**src/rtl/inst_fetch.sv**
```systemverilog
// Instruction fetch unit placed in front of the multi-cycle rv32 core.
// Each accepted fetch issues one word-aligned read on a valid/ready request
// channel and waits for the response. The core receives a registered
// instruction with a valid flag. Misaligned PCs, bus errors and response
// timeouts all deliver NOP_INST with the fault flag set, so the core never
// consumes undefined data.
module inst_fetch #(
   parameter int unsigned TIMEOUT  = 255,
   parameter logic [31:0] NOP_INST = 32'h0000_0013
) (
   input  logic        clk,
   input  logic        rst,
   input  logic        fetch_start,
   input  logic [31:0] pc_in,
   output logic [31:0] inst_out,
   output logic        inst_valid,
   output logic        busy,
   output logic        fault,
   output logic        imem_req_valid,
   input  logic        imem_req_ready,
   output logic [31:0] imem_req_addr,
   input  logic        imem_resp_valid,
   input  logic [31:0] imem_resp_data,
   input  logic        imem_resp_err
);

   typedef enum logic [1:0] {
      IDLE  = 2'd0,
      REQ   = 2'd1,
      RESP  = 2'd2,
      DRAIN = 2'd3
   } state_e;

   // The wait counter is 8 bits wide and saturates at this limit.
   localparam logic [7:0] TIMEOUT_CNT = 8'(TIMEOUT);

   state_e      state_q, state_d;
   logic [31:0] inst_q, inst_d;
   logic        valid_q, valid_d;
   logic        fault_q, fault_d;
   logic        req_valid_q, req_valid_d;
   logic [31:0] addr_q, addr_d;
   logic [7:0]  cnt_q, cnt_d;
   logic [7:0]  cnt_inc;

   // State and output registers, synchronous active-high reset.
   always_ff @(posedge clk) begin
      // NOTE: sequential state uses non-blocking assignments so every
      // register samples the values from before the edge.
      if (rst) begin
         state_q     <= IDLE;
         inst_q      <= NOP_INST;
         valid_q     <= 1'b0;
         fault_q     <= 1'b0;
         req_valid_q <= 1'b0;
         addr_q      <= 32'h0;
         cnt_q       <= 8'h0;
      end else begin
         state_q     <= state_d;
         inst_q      <= inst_d;
         valid_q     <= valid_d;
         fault_q     <= fault_d;
         req_valid_q <= req_valid_d;
         addr_q      <= addr_d;
         cnt_q       <= cnt_d;
      end
   end

   // Saturating increment of the response wait counter.
   always_comb begin
      cnt_inc = (cnt_q == TIMEOUT_CNT) ? cnt_q : cnt_q + 8'd1;
   end

   // Next-state and next-output logic of the fetch FSM.
   always_comb begin
      // NOTE: every target gets a hold-value default first, so no path
      // through the case statement can infer a latch.
      state_d     = state_q;
      inst_d      = inst_q;
      valid_d     = valid_q;
      fault_d     = fault_q;
      req_valid_d = req_valid_q;
      addr_d      = addr_q;
      cnt_d       = cnt_q;

      unique case (state_q)
         IDLE: begin
            if (fetch_start) begin
               if (pc_in[1:0] != 2'b00) begin
                  // Misaligned: report the fault right away, no bus traffic.
                  inst_d  = NOP_INST;
                  fault_d = 1'b1;
                  valid_d = 1'b1;
               end else begin
                  valid_d     = 1'b0;
                  fault_d     = 1'b0;
                  addr_d      = pc_in;
                  req_valid_d = 1'b1;
                  state_d     = REQ;
               end
            end
         end

         REQ: begin
            // The address stays stable until the memory accepts it.
            if (imem_req_ready) begin
               req_valid_d = 1'b0;
               cnt_d       = 8'h0;
               state_d     = RESP;
            end
         end

         RESP: begin
            cnt_d = cnt_inc;
            if (imem_resp_valid) begin
               inst_d  = imem_resp_err ? NOP_INST : imem_resp_data;
               fault_d = imem_resp_err;
               valid_d = 1'b1;
               state_d = IDLE;
            end else if (cnt_inc == TIMEOUT_CNT) begin
               inst_d  = NOP_INST;
               fault_d = 1'b1;
               valid_d = 1'b1;
               state_d = DRAIN;
            end
         end

         DRAIN: begin
            // The timed-out read is still outstanding: swallow its answer.
            if (imem_resp_valid) begin
               state_d = IDLE;
            end
         end

         default: state_d = IDLE;
      endcase
   end

   assign inst_out       = inst_q;
   assign inst_valid     = valid_q;
   assign fault          = fault_q;
   assign imem_req_valid = req_valid_q;
   assign imem_req_addr  = addr_q;
   assign busy           = (state_q != IDLE);

endmodule

```
**config.mk**
```make
export PLATFORM = asap7
export DESIGN_NAME = inst_fetch
export DESIGN_NICKNAME = d
export VERILOG_FILES = /design/src/rtl/inst_fetch.sv
export SDC_FILE = /design/constraint.sdc
export NUM_CORES = 1
export LEC_CHECK = 0
export ABC_CLOCK_PERIOD_IN_PS = 210
export BUFFER_PORTS_ARGS = -buffer_cell BUFx2_ASAP7_75t_R
export CAP_MARGIN = 10
export CELL_PAD_IN_SITES_DETAIL_PLACEMENT = 1
export CELL_PAD_IN_SITES_GLOBAL_PLACEMENT = 2
export CORE_ASPECT_RATIO = 1.1
export CORE_MARGIN = 1
export CORE_UTILIZATION = 31
export CORNER = BC
export CTS_BUF_LIST = BUFx8_ASAP7_75t_R
export DETAILED_ROUTE_END_ITERATION = 10
export GPL_TIMING_DRIVEN = 1
export PLACE_DENSITY = 0.93
export REMOVE_ABC_BUFFERS = 1
export SYNTH_ARGS = -nofsm -noshare
export SYNTH_HDL_FRONTEND = slang
export SYNTH_SLANG_ARGS = --single-unit
```
**constraint.sdc**
```tcl
# times in ps, capacitances in fF
create_clock -name clk -period 210 [get_ports clk]
set_input_delay 63 -clock clk [delete_from_list [all_inputs] [get_ports clk]]
set_output_delay 63 -clock clk [all_outputs]
set_load 1 [all_outputs]
```
**asap7_excerpts/config.mk**
```make
# From asap7/config.mk (excerpt)
# A value set with ?= is a default, which the design's own settings replace.
export DONT_USE_CELLS          = *x1p*_ASAP7* *xp*_ASAP7*
export DONT_USE_CELLS          += SDF* ICG*
export PLACE_DENSITY ?= 0.60
export MIN_ROUTING_LAYER       ?= M2
export MIN_CLK_ROUTING_LAYER   ?= M4
export MAX_ROUTING_LAYER       ?= M7
```
**asap7_excerpts/tech.lef**
```lef
# From asap7/lef/asap7_tech_1x_201209.lef (excerpt)
LAYER M2
  TYPE ROUTING ;
  DIRECTION HORIZONTAL ;
  WIDTH 0.018 ;
  PITCH 0.045 0.036 ;
END M2
LAYER M3
  TYPE ROUTING ;
  DIRECTION VERTICAL ;
  PITCH 0.036 ;
  WIDTH 0.018 ;
END M3
LAYER M4
  TYPE ROUTING ;
  DIRECTION HORIZONTAL ;
  PITCH 0.048 ;
  WIDTH 0.024 ;
END M4
LAYER M5
  TYPE ROUTING ;
  DIRECTION VERTICAL ;
  PITCH 0.048 ;
  WIDTH 0.024 ;
END M5
LAYER M6
  TYPE ROUTING ;
  DIRECTION HORIZONTAL ;
  PITCH 0.064 ;
  WIDTH 0.032 ;
END M6
LAYER M7
  TYPE ROUTING ;
  DIRECTION VERTICAL ;
  PITCH 0.064 ;
  WIDTH 0.032 ;
  TYPE ROUTING ;
  DIRECTION VERTICAL ;
END M7
# From asap7/lef/asap7sc7p5t_28_R_1x_220121a.lef (excerpt)
SITE asap7sc7p5t
  CLASS CORE ;
  SIZE 0.054 BY 0.270 ;
END asap7sc7p5t
```
**asap7_excerpts/setRC.tcl**
```tcl
# From asap7/setRC.tcl (excerpt)
# kohm/um and fF/um, for estimates until the routed wires are extracted.
set_layer_rc -layer M2 -resistance 4.62311E-02 -capacitance 1.84542E-01
set_layer_rc -layer M3 -resistance 3.63251E-02 -capacitance 1.53955E-01
set_layer_rc -layer M4 -resistance 2.03083E-02 -capacitance 1.89434E-01
set_layer_rc -layer M5 -resistance 1.93005E-02 -capacitance 1.71593E-01
set_layer_rc -layer M6 -resistance 1.18619E-02 -capacitance 1.76146E-01
set_layer_rc -layer M7 -resistance 1.25311E-02 -capacitance 1.47030E-01
set_wire_rc -signal -resistance 3.23151E-02 -capacitance 1.73323E-01
set_wire_rc -clock -resistance 5.13971E-02 -capacitance 1.44549E-01
```
**asap7_excerpts/cells.lib**
```liberty
/* Parts of the Liberty data used for synthesis and timing (excerpt, values as in the source).
   Cells: for some kinds of gate, the type with the most total area after synthesis of the first
   run. Some cells of the worst setup path after layout of the first run are included. Delay tables
   are given for some arcs of that path. Where several tables fit an arc's edges, the slowest sets
   its delay; tables that set no delay on this path are left out. All files have the units and
   conditions of the first. Everything else is left out. */
/* asap7/lib/NLDM/asap7sc7p5t_AO_RVT_FF_nldm_211120.lib.gz */
library (asap7sc7p5t_AO_RVT_FF_nldm_211120) {
  delay_model : table_lookup;
  capacitive_load_unit (1,ff);
  leakage_power_unit : "1pW";
  time_unit : "1ps";
  voltage_unit : "1V";
  nom_temperature : 0;
  nom_voltage : 0.77;
  operating_conditions (PVT_0P77V_0C) {
    process : 1;
    temperature : 0;
    voltage : 0.77;
  }
  lu_table_template (delay_template_7x7_x1) {
    variable_1 : input_net_transition;
    variable_2 : total_output_net_capacitance;
  }
  cell (AO21x1_ASAP7_75t_R) {
    area : 0.08748;
    leakage_power () {
      value : 82.0151;
    }
    pin (Y) {
      direction : output;
      function : "(A1 * A2) + (B)";
    }
    pin (A1) {
      direction : input;
      capacitance : 0.620008;
    }
    pin (A2) {
      direction : input;
      capacitance : 0.634173;
    }
    pin (B) {
      direction : input;
      capacitance : 0.634463;
    }
  }
  cell (AO32x2_ASAP7_75t_R) {
    area : 0.13122;
    pin (Y) {
      direction : output;
      function : "(A1 * A2 * A3) + (B1 * B2)";
      timing () {
        related_pin : "A3";
        timing_sense : positive_unate;
        timing_type : combinational;
        when : "(A1 * A2 * B1 * !B2)";
        cell_fall (delay_template_7x7_x1) {
          index_1 ("5, 10, 20, 40, 80, 160, 320");
          index_2 ("1.44, 2.88, 5.76, 11.52, 23.04, 46.08, 92.16");
          values ( \
            "26.8029, 29.7058, 34.3485, 42.1359, 56.1458, 83.1756, 136.748", \
            "27.9982, 30.8983, 35.5375, 43.3161, 57.382, 84.4044, 137.99", \
            "30.4311, 33.332, 37.9802, 45.7864, 59.8362, 86.859, 140.449", \
            "34.9363, 37.8348, 42.4808, 50.2371, 64.2849, 91.3096, 144.879", \
            "42.3157, 45.351, 50.1592, 58.1153, 72.2498, 99.3079, 152.873", \
            "53.5705, 56.8058, 61.8658, 70.0794, 84.3881, 111.489, 165.124", \
            "71.5759, 75.1621, 80.6348, 89.2044, 103.798, 131.007, 184.69" \
          );
        }
      }
    }
    pin (A1) {
      direction : input;
      capacitance : 0.561922;
    }
    pin (A2) {
      direction : input;
      capacitance : 0.469544;
    }
    pin (A3) {
      direction : input;
      capacitance : 0.517215;
    }
    pin (B1) {
      direction : input;
      capacitance : 0.487359;
    }
    pin (B2) {
      direction : input;
      capacitance : 0.443631;
    }
  }
}
/* asap7/lib/NLDM/asap7sc7p5t_OA_RVT_FF_nldm_211120.lib.gz */
library (asap7sc7p5t_OA_RVT_FF_nldm_211120) {
  lu_table_template (delay_template_7x7_x1) {
    variable_1 : input_net_transition;
    variable_2 : total_output_net_capacitance;
  }
  cell (OA211x2_ASAP7_75t_R) {
    area : 0.11664;
    leakage_power () {
      value : 109.87;
    }
    pin (Y) {
      direction : output;
      function : "(A1 * B * C) + (A2 * B * C)";
    }
    pin (A1) {
      direction : input;
      capacitance : 0.541166;
    }
    pin (A2) {
      direction : input;
      capacitance : 0.570419;
    }
    pin (B) {
      direction : input;
      capacitance : 0.437017;
    }
    pin (C) {
      direction : input;
      capacitance : 0.447261;
    }
  }
  cell (OAI21x1_ASAP7_75t_R) {
    area : 0.11664;
    pin (Y) {
      direction : output;
      function : "(!A1 * !A2) + (!B)";
      timing () {
        related_pin : "A2";
        timing_sense : negative_unate;
        timing_type : combinational;
        cell_rise (delay_template_7x7_x1) {
          index_1 ("5, 10, 20, 40, 80, 160, 320");
          index_2 ("0.72, 1.44, 2.88, 5.76, 11.52, 23.04, 46.08");
          values ( \
            "7.62249, 9.5004, 13.1941, 20.5259, 35.1274, 64.3086, 122.646", \
            "8.79694, 10.7015, 14.4116, 21.754, 36.3768, 65.5727, 123.861", \
            "10.6223, 12.7978, 16.8088, 24.1873, 38.8103, 68.0325, 126.366", \
            "13.2696, 15.9262, 20.5735, 28.794, 43.4584, 72.717, 131.206", \
            "17.2274, 20.5181, 26.2519, 36.0986, 52.9224, 82.4706, 140.835", \
            "23.354, 27.4966, 34.5892, 46.7621, 66.4664, 100.974, 160.968", \
            "32.9131, 38.2257, 47.4283, 62.7154, 87.3468, 128.026, 197.173" \
          );
        }
      }
    }
    pin (A1) {
      direction : input;
      capacitance : 1.23921;
    }
    pin (A2) {
      direction : input;
      capacitance : 1.07892;
    }
    pin (B) {
      direction : input;
      capacitance : 1.37889;
    }
  }
}
/* asap7/lib/NLDM/asap7sc7p5t_SEQ_RVT_FF_nldm_220123.lib */
library (asap7sc7p5t_SEQ_RVT_FF_nldm_220123) {
  cell (DFFHQNx1_ASAP7_75t_R) {
    area : 0.2916;
    leakage_power () {
      value : 150.698;
    }
    pin (QN) {
      direction : output;
      function : "IQN";
    }
    pin (CLK) {
      direction : input;
      capacitance : 0.52201;
    }
    pin (D) {
      direction : input;
      capacitance : 0.62135;
    }
    ff (IQN,IQNN) {
      clocked_on : "CLK";
      next_state : "!D";
    }
  }
}
```
======== After elaboration in Yosys (flattened, before gate mapping) ========
Cells that the tools add are included.
storage, ports and cells
  flip-flop bits (word level) ............. 77
operators by class
  add/sub/neg operators ................... 1
  eq/ne operators ......................... 11
  muxes and demuxes ....................... 27
  bitwise gates (word level) .............. 1
  reductions and logical operators ........ 12
operators with widths
  operator               number
  $mux W32               5
  $pmux W32 S2           1
  $eq A8 B8 Y1 const B   2
  $mux W8                2
  $pmux W8 S2            1
  $mux W2                6
  $ne A2 B2 Y1 const B   5
  $reduce_bool A2 Y1     5
  $add A8 B1 Y8 const B  1
  $mux W1                8
  $pmux W2 S4            1
  $reduce_and A4 Y1      2
  $pmux W1 S2            3
  $reduce_and A3 Y1      2
  $reduce_and A5 Y1      1
  $eq A2 B2 Y1 const B   2
  $ne A3 B3 Y1 const B   1
  $eq A2 B1 Y1 const B   1
  $logic_not A2 Y1       1
  $reduce_and A2 Y1      1
  $not A1 Y1             1

======== Depth between registers and ports, before layout ========
Gate-level depths: netlist of the first run.
  depth in word-level cells ............... 6
  depth in mapped cells ................... 7

======== Worst setup path after synthesis of the first run ========
OpenSTA, ideal clock, no wires.
  path type ............................... reg2reg
  start point ............................. reg cnt_q[0]
  end point ............................... reg inst_q[12] (netlist: inst_out[12])
  library setup time ...................... 9.4 ps
  arrival time ............................ 179.4 ps
  required time ........................... 200.6 ps
  setup slack ............................. 21.2 ps
  stages on the path, launching flop included .. 7
  buffers on the path ..................... 1
  period minus slack after synthesis ...... 188.8 ps
  path through ............................ DFFHQNx1 -> OR4x2 -> OAI21x1 -> AO21x2 -> NAND3x2 -> BUFx6f -> AO32x2
between the ends
  word-level cells in the longest chain between the ends .. 5
  elaborated cells between the ends (all ways) .. 6
  classes of those cells .................. add/sub: 1; eq/ne: 3; mux: 1; reduce/logical: 1
ends and longest elaborated chain
  what                                           line  text
  from (decl)                                    43    logic [7:0] cnt_q, cnt_d;
  from (signal assigned)                         65    cnt_q <= cnt_d;
  $add A8 B1 Y8 or $eq A8 B8 Y1 (tied branches)  71    cnt_inc = (cnt_q == TIMEOUT_CNT) ? cnt_q : cnt_q + 8'd1;
  $mux W8 *                                      71
  $eq A8 B8 Y1 *                                 120   end else if (cnt_inc == TIMEOUT_CNT) begin
  $ne A3 B3 Y1 (no line) *                       --
  $reduce_and A4 Y1 (no line) *                  --
  to (signal assigned)                           60    inst_q <= inst_d;
  to (decl)                                      38    logic [31:0] inst_q, inst_d;
Mark *: on every way between the ends. The rest lies on a longest branch, timed or not.
A chain may end at the register's enable or synchronous reset.

======== Final worst setup path of the first run ========
Ends and elaborated chain as after synthesis.

======== Cells and area after synthesis of the first run, for the excerpt's cell types ========
instances and area
  cell type                      number  area of all instances (um2)
  DFFHQNx1                       77      22.453
  AO21x1                         45      3.937
  OA211x2                        33      3.849
  AO32x2                         7       0.919
  OAI21x1                        1       0.117
  types not in the excerpt (27)  192     15.119
  all cells                      355     46.394

======== Cell delays on the worst setup path of the routed design of the first run ========
With extracted wires. A load is pins plus wire; the timer also models wire resistance, so a delay can differ from the table's value at that load.
start of the path
  path type ............................... reg2reg
  launch clock arrival .................... 39.5 ps
arc by arc
  cell type  arc      transitions  wire delay to the input (ps)  input transition (ps)  fanout  output load (fF)  cell delay (ps)  output arrival (ps)
  DFFHQNx1   CLK->QN  rise->fall   0.0                           11.6                   6       5.10              50.2             89.7
  OR4x2      A->Y     fall->fall   0.3                           36.8                   2       1.99              37.5             127.5
  OAI21x1    A2->Y    fall->rise   0.2                           13.7                   2       1.31              11.1             138.7
  AO21x2     A1->Y    rise->rise   0.1                           14.5                   5       6.01              23.6             162.5
  NAND3x2    C->Y     rise->fall   0.7                           22.6                   3       2.69              10.4             173.5
  BUFx6f     A->Y     fall->fall   0.2                           13.1                   30      21.33             18.6             192.3
  AO32x2     A3->Y    fall->fall   9.1                           36.5                   1       0.69              32.6             233.9
at the end point
  arrival time ............................ 234.0 ps
  required time ........................... 247.9 ps
  setup slack ............................. 13.9 ps

==> results.yml, run 1 <==
status:
  outcome: "finished, final reports clean"
clock_network:
  cts_resized: 0
  postCtsSetupBuffers: 0
  postCtsHoldBufs: 0
  cts.clk_slew.worst_paths_ps: 13
  clk_latency_ps: 40
  cts.sinks: 77
  tritoncts: "built"
  htreeDepth: 3
  numCtsBuffers: 9
  root_buffer: "BUFx8"
  clockBufferDepth: 2
setup_path:
  rr_worst_depth: 6
  cp_data_required_time_ps: 248
  startpoint_type: "flip-flop"
  cp.depth: 6
  slowest_stage: "DFFHQNx1"
  path_buf_inv: 1
  critPathCaptureType: "flip-flop"
  path_cells: "OR4x2 > OAI21x1 > AO21x2 > NAND3x2 > BUFx6f > AO32x2"
  crit_family: "compound AO/OA/AOI/OAI gates"
  cp_max_fo: 30
  crit_type: "flip-flop to flip-flop"
  critPathArrivalTime_ps: 234
  slowest_delay_ps: 50
logic_synthesis:
  synth_seq_cells: 77
  syn_area_sq_um: 46.4
  synth-async-reset-ratio_pct: 0
  yosysWarnings: 1
  avgSynthCellArea_sq_um: 0.131
  synth_ff_type: "DFFHQNx1"
  yosysSeqAreaShare_pct: 48.4
  synth_cell_types: 32
  synthesis.instances: 355
sta:
  layout_min_cycle_time_ps: 196
  tightest_slew_ps: 66.6
  worst_clock_skew_ps: 2.08
  report.final.slew_viol_count: 0
  final_hold_viol_count: 0
  fmax_mhz: 5100
  period_share_pct: 93.4
  relSlewSlack_pct: 79.2
  fin_ws_ps: 13.9
  hold_ws_ps: 33.2
  rsz0062_at_grt: "false"
  final-setup-viol-count: 0
floorplanning:
  initial_utilization_pct: 31.5
  dieArea_sq_um: 203
  num_rows: 47
  core_sq_um: 147
  die-height_um: 14.8
  die_w_um: 13.7
  ios: 138
placement:
  gp_congestion: 0.552
  dp_slack_ps: 5.11
  place_area_sq_um: 58.8
  hpwlAfterDp_um: 872
  numPortBuffers: 137
cells_and_area:
  seqCellArea_sq_um: 22.5
  nets: 565
  area_growth_pct: 31.6
  design_area_sq_um: 61.0
  num_antenna_cells: 0
  layout-drive-gt1-share_pct: 47.1
  fill_cells: 962
  multi_input_area_sq_um: 18.3
detailed_routing:
  viasPerCell: 6.36
  wl_per_cell_um: 1.92
  num_vias: 3771
  postRouteAntennaNets: 0
  first_pass_iters: 3
  drc: 0
  routed_wl_um: 1140
  first_iter_violations: 22
pwr:
  powerDensity_nw_per_um2: 20200
  power_frac_comb_pct: 16.0
  p_int_w: 0.000933
  p_sw_w: 0.000302
  power.leakage_nw: 39.5
  clkPwrFrac_pct: 35.8
  p_total_w: 0.00124
  switching_share_pct: 24.4
  p_seq_share_pct: 48.2
  vdd_ir_drop_max_uv: 5810
min_path:
  hold_class: "input pin to flip-flop"
  min_delay_path_depth: 3
grt:
  grt_use_total_pct: 6.91
  grt_pass1_vias: 3736
  grt_overflow: 0
  grt_pass1_wl_um: 1800
  grt_max_degree: 37
flow_run:
  cap_violations: 0
logic make-up after synthesis:
group,after synthesis,synth area share [%]
AND/OR/NAND/NOR,44,9.46
flip-flops,77,48.4
buffers and inverters,106,12.2
AO/OA/AOI/OAI,128,29.9
stage by stage:
| stage | utilization, % | setup TNS, ps | cells |
|---|---|---|---|
| floorplan | - | -2584 | 329 |
| global placement | 39.9 | 0 | 578 |
| detailed placement | 39.9 | 0 | 578 |
| CTS | 41.4 | 0 | 593 |
| global route | 41.4 | 0 | 593 |
| finish | 41.4 | 0 | 593 |
worst min-delay path, cell delays in order:
cell     delay [ps]
BUFx2            10
INVx1             6
AOI22x1           6
layer usage:
metal	global-route usage [%]	wire length, um	up-vias
M2	14.6	424	1967
M4	2.91	98	92
M1	-	-	1497
M5	3.12	74	0
M3	13.3	542	215
M6	0	0	0
M7	0	0	-
sequential cells by signal, indices dropped and copies added, names as in the netlist:
| signal | flops |
|---|---|
| imem_req_addr | 32 |
| inst_out | 32 |
| cnt_q | 8 |
| state_q | 2 |
| fault | 1 |
| imem_req_valid | 1 |
| inst_valid | 1 |
path summary, 6_finish.rpt:
check	to	start	slack, ps
worst max register to register	inst_out[12]	cnt_q[0]	14
worst max-delay path	inst_out[12]	cnt_q[0]	14
worst min register to register	imem_req_addr[0]	imem_req_addr[0]	41
worst min-delay path	inst_out[4]	imem_resp_data[4]	33
synthesized netlist by cell type, types with 2 or more instances:
library cell | n | area [sq um]
INVx1 | 79 | 3.46
DFFHQNx1 | 77 | 22.5
AO21x1 | 45 | 3.94
OA211x2 | 33 | 3.85
AO32x1 | 22 | 2.57
BUFx2 | 20 | 1.46
NOR2x1 | 9 | 0.787
OA21x2 | 8 | 0.816
OR3x1 | 8 | 0.700
AND2x2 | 7 | 0.612
AO32x2 | 7 | 0.919
NAND2x1 | 6 | 0.525
AND3x1 | 3 | 0.262
AOI21x1 | 3 | 0.350
AOI22x1 | 3 | 0.437
BUFx3 | 3 | 0.262
BUFx6f | 3 | 0.437
AO221x1 | 2 | 0.292
AOI211x1 | 2 | 0.350
OR3x4 | 2 | 0.262
OR4x2 | 2 | 0.233
layout by cell type (no fill, tap or decap), types with 2 or more instances in the layout:
master,n
BUFx2,137
AND3x1,3
AO21x1,45
BUFx8,11
AO32x1,22
OR3x4,2
DFFHQNx1,77
NOR2x1,9
AO221x1,2
AOI211x1,2
AOI22x1,3
AO32x2,7
OA21x2,8
BUFx6f,5
OR3x1,8
OA211x2,33
AOI21x1,3
BUFx3,13
INVx3,3
INVx1,79
AND2x2,7
INVx2,2
OR4x2,2
NAND2x1,6
cell type report:
cell class	count	share of cell area (%)
Clock buffer	11	3.15
Clock inverter	4	0.454
Inverter	80	5.76
Multi-Input combinational cell	172	29.9
Sequential cell	77	36.8
Tap cell	94	4.49
Timing Repair Buffer	155	19.4
power by group through the flow:
stage                     registers, W  clock network [W]  logic, W
final                         0.000595           0.000442  0.000198
after global routing          0.000596           0.000468  0.000208
after CTS                     0.000595           0.000453  0.000200
after detailed placement      0.000613                  0  0.000199
after global placement        0.000612                  0  0.000197
after floorplan               0.000614                  0  0.000112
Note: power is estimated with default switching activity, not from simulation.
==> inputs of run 2 (changes only) <==
--- a/config.mk
+++ b/config.mk
@@ -17,7 +17,7 @@
 export CTS_BUF_LIST = BUFx8_ASAP7_75t_R
 export DETAILED_ROUTE_END_ITERATION = 10
 export GPL_TIMING_DRIVEN = 1
-export PLACE_DENSITY = 0.93
+export PLACE_DENSITY_LB_ADDON = 0.1
 export REMOVE_ABC_BUFFERS = 1
 export SYNTH_ARGS = -nofsm -noshare
 export SYNTH_HDL_FRONTEND = slang
==> run 2 against run 1 <==
  * Flip-flop and latch count stayed put
  * Design area rose by 0.38%
  * Core utilization increased by 0.16 points
  * Register-to-register slack improved by 4 ps
  * Hold slack better by 0.80 ps
  * Setup slack got worse by 6.4 ps
==> results.yml, run 2 (same netlist as run 1, synthesis figures left out) <==
clock_network:
  root_buffer: "BUFx8"
  clockBufferDepth: 2
  postCtsSetupBuffers: 0
  tritoncts: "built"
  htreeDepth: 3
  numCtsBuffers: 9
  cts.clk_slew.worst_paths_ps: 13
  postCtsHoldBufs: 0
  cts.sinks: 77
  clk_latency_ps: 40
  cts_resized: 0
sta:
  layout_min_cycle_time_ps: 203
  period_share_pct: 96.5
  rsz0062_at_grt: "false"
  tightest_slew_ps: 49.2
  hold_ws_ps: 34.0
  relSlewSlack_pct: 84.6
  fmax_mhz: 4940
  final-setup-viol-count: 0
  report.final.slew_viol_count: 0
  final_hold_viol_count: 0
  worst_clock_skew_ps: 2.07
pwr:
  power.leakage_nw: 39.8
  clkPwrFrac_pct: 35.8
  powerDensity_nw_per_um2: 20200
  switching_share_pct: 25.7
  power_frac_comb_pct: 16.3
  p_seq_share_pct: 47.9
  p_int_w: 0.000921
  p_sw_w: 0.000319
  vdd_ir_drop_max_uv: 4150
  p_total_w: 0.00124
grt:
  grt_overflow: 0
  busiest_layer: "M2"
  grt_pass1_vias: 3710
  grt_use_m3_pct: 12.8
  grt_max_degree: 38
  grt_use_total_pct: 7.04
  use_m4_pct: 2.31
  grtUsagem2_pct: 15.5
  grt_pass1_wl_um: 1800
detailed_routing:
  wl_per_cell_um: 1.95
  num_vias: 3724
  postRouteAntennaNets: 0
  routed_wl_um: 1160
  drc: 0
  viasPerCell: 6.25
  first_pass_iters: 4
  first_iter_violations: 84
setup_path:
  cp_data_required_time_ps: 147
  regToRegEndpoint: "inst_out[29]"
  crit_type: "flip-flop to output pin"
  startpoint_type: "flip-flop"
  worstReg2RegStart: "state_q[1]"
  critPathArrivalTime_ps: 140
  critPathCaptureType: "output pin"
  reg2reg_setup_slack_ps: 18
  rr_worst_depth: 6
  cp_max_fo: 6
floorplanning:
  ios: 138
  core_sq_um: 147
  die-height_um: 14.8
  num_rows: 47
  initial_utilization_pct: 31.5
  die_w_um: 13.7
  dieArea_sq_um: 203
min_path:
  hold_path.startpoint: "imem_resp_data[30]"
  holdPathEnd: "inst_out[30]"
  hold_class: "input pin to flip-flop"
  min_delay_path_depth: 2
cells_and_area:
  seqCellArea_sq_um: 22.5
  final_common_cell: "BUFx2"
  area_growth_pct: 32.1
  multi_input_area_sq_um: 18.3
  fill_cells: 987
  nets: 567
  num_antenna_cells: 0
  layout-drive-gt1-share_pct: 47.4
  layout_common_cells: "BUFx2, INVx1, DFFHQNx1"
placement:
  numPortBuffers: 137
  hpwlAfterDp_um: 862
  gp_congestion: 0.559
status:
  outcome: "finished, final reports clean"
flow_run:
  cap_violations: 0
==> run 2: metal layers <==
| metal | wire [um] | share of wire, % | vias to the layer above |
|---|---|---|---|
| M5 | 84 | 7.2 | 0 |
| M7 | 0 | 0 | - |
| M3 | 513 | 44 | 198 |
| M2 | 478 | 41 | 1932 |
| M4 | 85 | 7.3 | 92 |
| M6 | 0 | 0 | 0 |
| M1 | - | - | 1502 |
==> run 2: cell type report <==
cell class	instances	share of cell area (%)
tap	94	4.47
clock buffer	10	2.86
inverter	80	5.74
clock inverter	6	0.738
timing repair buffer	157	19.7
sequential	77	36.6
multi-input combinational	172	29.8
==> run 2: per-stage QoR <==
stage / area, sq um / instances / util, % / TNS [ps] / setup slack, ps
2_1_floorplan: 44.2 / 329 / - / -2584 / -63.4
3_3_place_gp: 59.1 / 580 / 40.1 / 0 / 12.2
3_5_place_dp: 59.1 / 580 / 40.1 / 0 / 10.6
4_1_cts: 61.3 / 596 / 41.6 / 0 / 5.89
5_1_grt: 61.3 / 596 / 41.6 / 0 / 2.16
6_report: 61.3 / 596 / 41.6 / 0 / 7.45
==> run 2: power by group through the flow <==
stage / Clock [W] / Sequential, W / Combinational (W)
detailed placement: 0 / 0.000612 / 0.000204
global placement: 0 / 0.000612 / 0.000203
CTS: 0.000453 / 0.000594 / 0.000204
finish: 0.000444 / 0.000594 / 0.000201
floorplan: 0 / 0.000614 / 0.000112
global route: 0.000469 / 0.000594 / 0.000212
==> run 2: how the worst max path moves through the flow <==
stage	start	endpoint	slack, ps	depth (start not counted)
final	state_q[0]	busy	7	3
after floorplan	pc_in[0]	imem_req_addr[10]	-63	4
after detailed placement	imem_resp_valid	inst_out[16]	11	6
after CTS	state_q[0]	busy	6	3
after global routing	state_q[0]	busy	2	3
after global placement	imem_resp_valid	inst_out[15]	12	6
==> run 2: worst max-delay path, cell delays in order, from the launching register on <==
cell      delay, ps
DFFHQNx1         44
BUFx3            23
NAND2x1          14
BUFx2            18
==> inputs of run 3 (changes only) <==
--- a/config.mk
+++ b/config.mk
@@ -7,10 +7,8 @@
 export LEC_CHECK = 0
 export ABC_CLOCK_PERIOD_IN_PS = 210
 export BUFFER_PORTS_ARGS = -buffer_cell BUFx2_ASAP7_75t_R
-export CAP_MARGIN = 10
 export CELL_PAD_IN_SITES_DETAIL_PLACEMENT = 1
 export CELL_PAD_IN_SITES_GLOBAL_PLACEMENT = 2
-export CORE_ASPECT_RATIO = 1.1
 export CORE_MARGIN = 1
 export CORE_UTILIZATION = 31
 export CORNER = BC
==> run 3 against run 2 <==
  * Sequential power about the same
  * Setup slack better by 4.7 ps
  * Clock power up 2%
  * Largest cell class unchanged
  * Combinational power about the same
==> results.yml, run 3 (same netlist as run 1, synthesis figures left out) <==
status:
  outcome: "finished, final reports clean"
cells_and_area:
  layout-drive-gt1-share_pct: 47.0
  final_common_cell: "BUFx2"
  nets: 567
  layout_common_cells: "BUFx2, INVx1, DFFHQNx1"
  fill_cells: 984
  area_growth_pct: 31.8
  utilization_pct: 41.2
  num_antenna_cells: 0
pwr:
  p_sw_w: 0.000310
  power_frac_comb_pct: 16.0
  clkPwrFrac_pct: 36.2
  power.leakage_nw: 39.7
  p_seq_share_pct: 47.8
  switching_share_pct: 24.9
  vdd_ir_drop_max_uv: 4270
  powerDensity_nw_per_um2: 20400
  p_total_w: 0.00125
  p_int_w: 0.000936
setup_path:
  crit_family: "flip-flops"
  path_cells: "BUFx6f > NAND2x1 > BUFx2"
  cp_max_fo: 11
  rr_worst_depth: 6
  cp.depth: 3
  crit_end: "busy"
  path_buf_inv: 2
  regToRegEndpoint: "inst_out[8]"
  reg2reg_setup_slack_ps: 21
  worstReg2RegStart: "state_q[0]"
  critPathArrivalTime_ps: 135
  critPathLaunch: "state_q[1]"
  startpoint_type: "flip-flop"
  slowest_stage: "DFFHQNx1"
  slowest_delay_ps: 41
  cp_data_required_time_ps: 147
  crit_type: "flip-flop to output pin"
  critPathCaptureType: "output pin"
clock_network:
  cts.sinks: 77
  root_buffer: "BUFx8"
  clockBufferDepth: 2
  postCtsSetupBuffers: 0
  cts_resized: 0
  postCtsHoldBufs: 0
  tritoncts: "built"
  cts.clk_slew.worst_paths_ps: 13
  htreeDepth: 3
  numCtsBuffers: 9
  clk_latency_ps: 41
floorplanning:
  die-height_um: 14.2
  num_rows: 45
  ios: 138
  die_w_um: 14.2
  initial_utilization_pct: 31.3
  dieArea_sq_um: 203
  core_sq_um: 148
sta:
  final-setup-viol-count: 0
  layout_min_cycle_time_ps: 198
  fin_ws_ps: 12.2
  report.final.slew_viol_count: 0
  worst_clock_skew_ps: 2.56
  rsz0062_at_grt: "false"
  final_hold_viol_count: 0
  period_share_pct: 94.2
  tightest_slew_ps: 74.1
  relSlewSlack_pct: 76.8
  tns_ps: 0
  fmax_mhz: 5060
detailed_routing:
  num_vias: 3754
  drc: 0
  wl_per_cell_um: 2.01
  postRouteAntennaNets: 0
  first_iter_violations: 71
  viasPerCell: 6.34
  routed_wl_um: 1190
  first_pass_iters: 3
flow_run:
  cap_violations: 0
grt:
  grt_pass1_vias: 3823
  grt_max_degree: 39
  grt_pass1_wl_um: 1810
  grt_use_total_pct: 7.20
  grt_overflow: 0
placement:
  dp_slack_ps: 13.1
  hpwlAfterDp_um: 885
  gp_congestion: 0.552
  numPortBuffers: 137
min_path:
  hold_path.startpoint: "imem_resp_data[6]"
  hold_class: "input pin to flip-flop"
  min_delay_path_depth: 2
-- run 3: routing by layer --
metal	vias to the layer above	wire length, um	global-route usage (%)
M7	-	0	0
M2	1960	458	15.5
M4	98	90	2.40
M1	1502	-	-
M5	0	76	3.56
M6	0	0	0
M3	194	562	13.8
-- run 3: worst min-delay path by stage --
stage	endpoint	slack [ps]
after global placement	imem_req_addr[0]	40
final	inst_out[6]	34
after CTS	inst_out[9]	32
after detailed placement	imem_req_addr[0]	40
after global routing	inst_out[6]	31
after floorplan	imem_req_addr[0]	42
-- run 3: per-stage QoR --
| stage | hold WS (ps) | std cells | cell area [sq um] |
|---|---|---|---|
| 2_1_floorplan | 41.8 | 329 | 44.2 |
| 3_3_place_gp | 40.4 | 576 | 58.9 |
| 3_5_place_dp | 40.5 | 576 | 58.9 |
| 4_1_cts | 32.4 | 592 | 61.1 |
| 5_1_grt | 31.5 | 592 | 61.1 |
| 6_report | 33.7 | 592 | 61.1 |
-- run 3: area by class of cell --
cell class / instances / area [sq um] / area share (%)
Clock buffer: 11 / 1.92 / 3.15
Clock inverter: 5 / 0.321 / 0.525
Inverter: 80 / 3.51 / 5.75
Multi-Input combinational cell: 172 / 18.3 / 29.9
Sequential cell: 77 / 22.5 / 36.7
Tap cell: 90 / 2.62 / 4.29
Timing Repair Buffer: 157 / 12.0 / 19.7
-- run 3: power groups by stage --
stage	sequential [W]	clock, W	combinational (W)
2_1_floorplan	0.000614	0	0.000112
3_3_place_gp	0.000613	0	0.000200
3_5_place_dp	0.000613	0	0.000200
4_1_cts	0.000596	0.000460	0.000201
5_1_grt	0.000596	0.000476	0.000210
6_report	0.000595	0.000451	0.000199
